File: config.mk
export PLATFORM = ihp-sg13g2
export DESIGN_NAME = apb_reg_slave
export DESIGN_NICKNAME = d
export VERILOG_FILES = /design/src/rtl/apb_reg_slave.sv
export SDC_FILE = /design/constraint.sdc
export NUM_CORES = 1
export LEC_CHECK = 0
export ABC_AREA = 0
export BUFFER_PORTS_ARGS = -buffer_cell sg13g2_buf_2
export CAP_MARGIN = 20
export CELL_PAD_IN_SITES_DETAIL_PLACEMENT = 1
export CELL_PAD_IN_SITES_GLOBAL_PLACEMENT = 2
export CORE_UTILIZATION = 40
export CTS_CLUSTER_SIZE = 7
export DETAILED_ROUTE_END_ITERATION = 8
export GPL_ROUTABILITY_DRIVEN = 0
export GPL_TIMING_DRIVEN = 0
export PLACE_DENSITY_LB_ADDON = 0.1
export SYNTH_ARGS = -nofsm -noshare
export SYNTH_HDL_FRONTEND = slang
export SYNTH_SLANG_ARGS = --single-unit
File: constraint.sdc
create_clock -name PCLK -period 1.4 [get_ports PCLK]
set_input_delay 0.07 -clock PCLK [delete_from_list [all_inputs] [get_ports PCLK]]
set_output_delay 0.07 -clock PCLK [all_outputs]
set_load 0.01 [all_outputs]
File: src/rtl/apb_reg_slave.sv
// APB completer with a bank of 32-bit registers, a read-only ID at index 0,
// byte-strobed writes, fixed wait-state insertion and PSLVERR on bad accesses.
module apb_reg_slave #(
    parameter int          NUM_REGS    = 16,
    parameter int          WAIT_CYCLES = 2,
    parameter logic [31:0] ID_VALUE    = 32'hA5B0_0001
) (
    input  logic        PCLK,
    input  logic        PRSTn,
    input  logic        PSEL,
    input  logic        PENABLE,
    input  logic        PWRITE,
    input  logic [31:0] PADDR,
    input  logic [31:0] PWDATA,
    input  logic [3:0]  PSTRB,
    output logic [31:0] PRDATA,
    output logic        PREADY,
    output logic        PSLVERR
);

    localparam int IDX_W = $clog2(NUM_REGS);

    typedef enum logic {IDLE, ACCESS} state_t;

    state_t      state, next_state;
    logic [3:0]  wait_cnt;
    logic [31:0] regs [NUM_REGS];
    logic [27:0] idx;
    logic [IDX_W-1:0] sel;
    logic        err;
    logic        commit;
    logic [1:0]  unused_addr;

    // Address bits 31:30 belong to the interconnect's slave select.
    assign unused_addr = PADDR[31:30];
    assign idx         = PADDR[29:2];
    assign sel         = idx[IDX_W-1:0];
    assign err         = (PADDR[1:0] != 2'b00) || (idx >= 28'(NUM_REGS)) || (PWRITE && idx == '0);

    // NOTE: sequential state uses non-blocking assignments so every flop samples pre-edge values.
    always_ff @(posedge PCLK or negedge PRSTn) begin
        if (!PRSTn) state <= IDLE;
        else        state <= next_state;
    end

    always_comb begin
        next_state = state;
        case (state)
            IDLE:   if (PSEL) next_state = ACCESS;
            ACCESS: if (!PSEL || !PENABLE || wait_cnt == '0) next_state = IDLE;
            default: next_state = IDLE;
        endcase
    end

    // Counter holds at zero rather than wrapping.
    always_ff @(posedge PCLK or negedge PRSTn) begin
        if (!PRSTn)                                wait_cnt <= '0;
        else if (state == IDLE && PSEL)            wait_cnt <= 4'(WAIT_CYCLES);
        else if (state == ACCESS && wait_cnt != '0) wait_cnt <= wait_cnt - 4'd1;
    end

    // NOTE: every output gets a default first, so no path through the block can infer a latch.
    always_comb begin
        PREADY  = (state == ACCESS) && (wait_cnt == '0) && PSEL && PENABLE;
        PSLVERR = PREADY && err;
        commit  = PREADY && PWRITE && !err;
        PRDATA  = '0;
        if (PREADY && !PWRITE && !err)
            PRDATA = (idx == '0) ? ID_VALUE : regs[sel];
    end

    // NOTE: the register bank is flops, not RAM, so it can and must clear on reset.
    always_ff @(posedge PCLK or negedge PRSTn) begin
        if (!PRSTn) begin
            for (int i = 0; i < NUM_REGS; i++) regs[i] <= '0;
        end else if (commit) begin
            for (int b = 0; b < 4; b++)
                if (PSTRB[b]) regs[sel][8*b +: 8] <= PWDATA[8*b +: 8];
        end
    end

endmodule

==> flow_metrics.py <==
metrics = {
    "clocking": {
        "cts_buffer_depth": 3,
        "htreeDepth": 4,
        "clock-sinks": 485,
        "clockRootBuffer": "buf_16",
        "clock_latency_ns": 0.34,
        "clkSlewWorstSetupHoldPaths_ns": 0.02,
        "cts_tree": "done",
        "numCtsBuffers": 87,
    },
    "run_status": {
        "status": "finished, violations left",
        "violations": "max-fanout violations, negative setup slack",
    },
    "routing": {
        "wire_per_inst_um": 57.56,
        "antenna_left": 0,
        "drc": 0,
        "drt-initial-drc-count": 804,
        "via_count": 15588,
        "wl_metal2_mm": 60.16,
        "firstDrtPassIters": 4,
        "highest_layer": "Metal5",
        "wl_metal4_mm": 1.723,
        "dr_wl_metal3_mm": 57.90,
        "vias_per_cell": 7.487,
        "drt-total-wl_mm": 119.8,
    },
    "global_route": {
        "grt_max_degree": 17,
        "grt_first_pass_wirelength_mm": 166.1,
        "antenna_found_initial": 1,
        "grt_usage_pct": 11.67,
        "grt_pass1_vias": 17545,
        "gr-total-overflow": 0,
    },
    "placement": {
        "dpl_cell_area_mm2": 0.04585,
        "io_buffer_count": 66,
        "hpwl_mm": 85.11,
    },
    "finish": {
        "syn_to_final_growth_pct": 19.04,
        "design_area_mm2": 0.05223,
        "final_nets": 2146,
        "drive_gt1_share_pct": 22.81,
        "final_common_cell": "mux2_1",
        "register_area_mm2": 0.02377,
        "multi_input_area_mm2": 0.01704,
        "final.fill_count": 6255,
        "final_cell_mix": "mux2_1 (510), dfrbpq_1 (481), buf_1 (235)",
        "insertedDiodeCount": 0,
    },
    "setup_path": {
        "critical_path_class": "input pin to primary output",
        "endpoint_kind": "primary output",
        "max_stage_delay_ns": 0.44,
        "arrival_ns": 1.60,
        "cp_max_fo": 8,
        "crit_family": "buffers and inverters",
        "cp-start-kind": "input pin",
        "crit_slowest_cell": "buf_1",
        "crit_buf_inv": 6,
        "startpoint": "PADDR[4]",
        "r2r-start": "state$_DFF_PN0_",
        "cp.required_ns": 1.33,
        "crit_chain": "buf_8, buf_4, buf_2, buf_1, buf_1, nor2b_1, or3_1, a21oi_2, buf_2",
    },
    "worst_hold_path": {
        "hp-start": "PWDATA[11]",
        "hold_class": "input pin to flip-flop",
    },
    "pwr": {
        "p_leak_nw": 3841,
        "ir_drop_mv": 11.31,
        "p_per_area_mw_per_mm2": 678.5,
    },
    "die": {
        "fp.coreArea_mm2": 0.1088,
        "dieWidth_um": 366.2,
        "rows": 87,
        "ios": 107,
        "start_util_pct": 40.34,
        "dieArea_mm2": 0.1341,
        "die_y_um": 366.2,
        "n_tap_cell": 0,
    },
    "sta": {
        "tightest_slew_ns": 0.4683,
        "finalHoldViolCount": 0,
        "rsz0062_at_grt": "true",
        "finalWorstSetupSlack_ns": -0.2663,
        "fmax_mhz": 600.1,
        "finalSetupTns_ns": -39.29,
        "final-setup-viol-count": 490,
        "worst_clock_skew_ns": 0.01033,
        "maxSlewHeadroom_pct": 81.32,
        "period_share_pct": 119.0,
        "period_minus_slack_ns": 1.666,
        "drv_fanout": 1,
        "slew_viol_final": 0,
    },
    "logic_synthesis": {
        "yosysUniqueCellTypes": 28,
        "synth.avg_cell_area_um2": 26.22,
        "synthTopCellsByArea": "dfrbpq_1 (54%), mux2_1 (21%), mux4_1 (7.8%)",
        "yosysTopAreaCell": "dfrbpq_1",
        "seq_area_frac_synth_pct": 54.16,
        "ys.flop_type": "dfrbpq_1",
        "netlist_area_mm2": 0.04387,
        "yosysTopAreaCellShare_pct": 54.16,
        "syn_inst": 1673,
        "syn-num-nets": 1746,
        "ys.warnings.count": 1,
        "ys_ff_latch": 485,
    },
    "job": {
        "maxCapViolCount": 0,
    },
}
-- cells by family (layout without fill, tap and decap cells) --
family,after synthesis,after routing,synth area share [%]
compound gates,134,134,3.261
buf+inv,249,658,7.366
flops,485,485,54.16
mux,600,600,28.91
simple gates,205,205,6.307
-- per-layer routing --
metal / vias up / track usage, %
Metal1: 7483 / -
Metal2: 7915 / 26.46
Metal3: 182 / 20.41
Metal4: 8 / 0.2728
Metal5: - / 0
-- final cells by class --
class / count / area share [%]
Multi-Input combinational cell: 939 / 32.62
Inverter: 12 / 0.1285
Clock buffer: 98 / 8.511
Sequential cell: 485 / 45.51
Buffer: 232 / 6.555
Timing Repair Buffer: 316 / 6.674
-- stage by stage --
step                power [mW]  hold WS [ns]  utilization, %  setup WS [ns]  instances
finish                   35.44       0.05153           48.02        -0.2663       2082
global placement         20.71        0.2628           40.89         -5.080       1739
detailed placement       20.59        0.3083           42.16         -1.855       1929
global route             36.12       0.01612           48.02        -0.3902       2082
CTS                      35.46     0.0007100           47.87        -0.2844       2076
floorplan                19.81        0.1670               -        0.08888       1673
-- worst paths after layout --
kind | endpoint | slack (ns) | cells after the start
max reg2reg | regs[15]$_DFFE_PN0P_ | -0.15 | 10
max in group asynchronous | regs[466]$_DFFE_PN0P_ | 0.11 | 6
min in group asynchronous | regs[365]$_DFFE_PN0P_ | 0.45 | 3
max | PRDATA[18] | -0.27 | 9
min reg2reg | regs[117]$_DFFE_PN0P_ | 0.31 | 1
min | regs[139]$_DFFE_PN0P_ | 0.05 | 2
-- power by group --
group	total [mW]	internal [mW]	switching, mW
Clock	14.9	10.1	4.72
Combinational	1.74	0.740	0.996
Sequential	18.8	18.8	0.0258
-- sequential cells by signal, indices dropped and copies added, names as in the netlist --
register  flops
regs        480
state         1
wait_cnt      4
-- synthesized netlist by cell type (4+ instances only) --
cell,number
nor2b_1,25
nand2_1,7
buf_2,34
buf_16,5
buf_4,52
dfrbpq_1,485
nor4_2,56
mux2_1,510
nand4_1,21
or3_1,26
nand3_1,4
o21ai_1,32
and2_1,8
mux4_1,90
nand2b_1,28
a22oi_1,29
nor2_1,6
nor4_1,4
buf_8,50
nor2b_2,5
a21oi_1,43
buf_1,96
or4_1,10
a221oi_1,30
inv_1,12
-- timing repair --
item,4_1_cts,5_1_grt
pin swaps,43,12
gates resized for setup,209,19
gates cloned,0,0
setup buffers,22,6
hold endpoints to repair,143,0
endpoints found under the setup margin,513,514
hold buffers,32,0
Note: power is estimated with default switching activity, not from simulation.
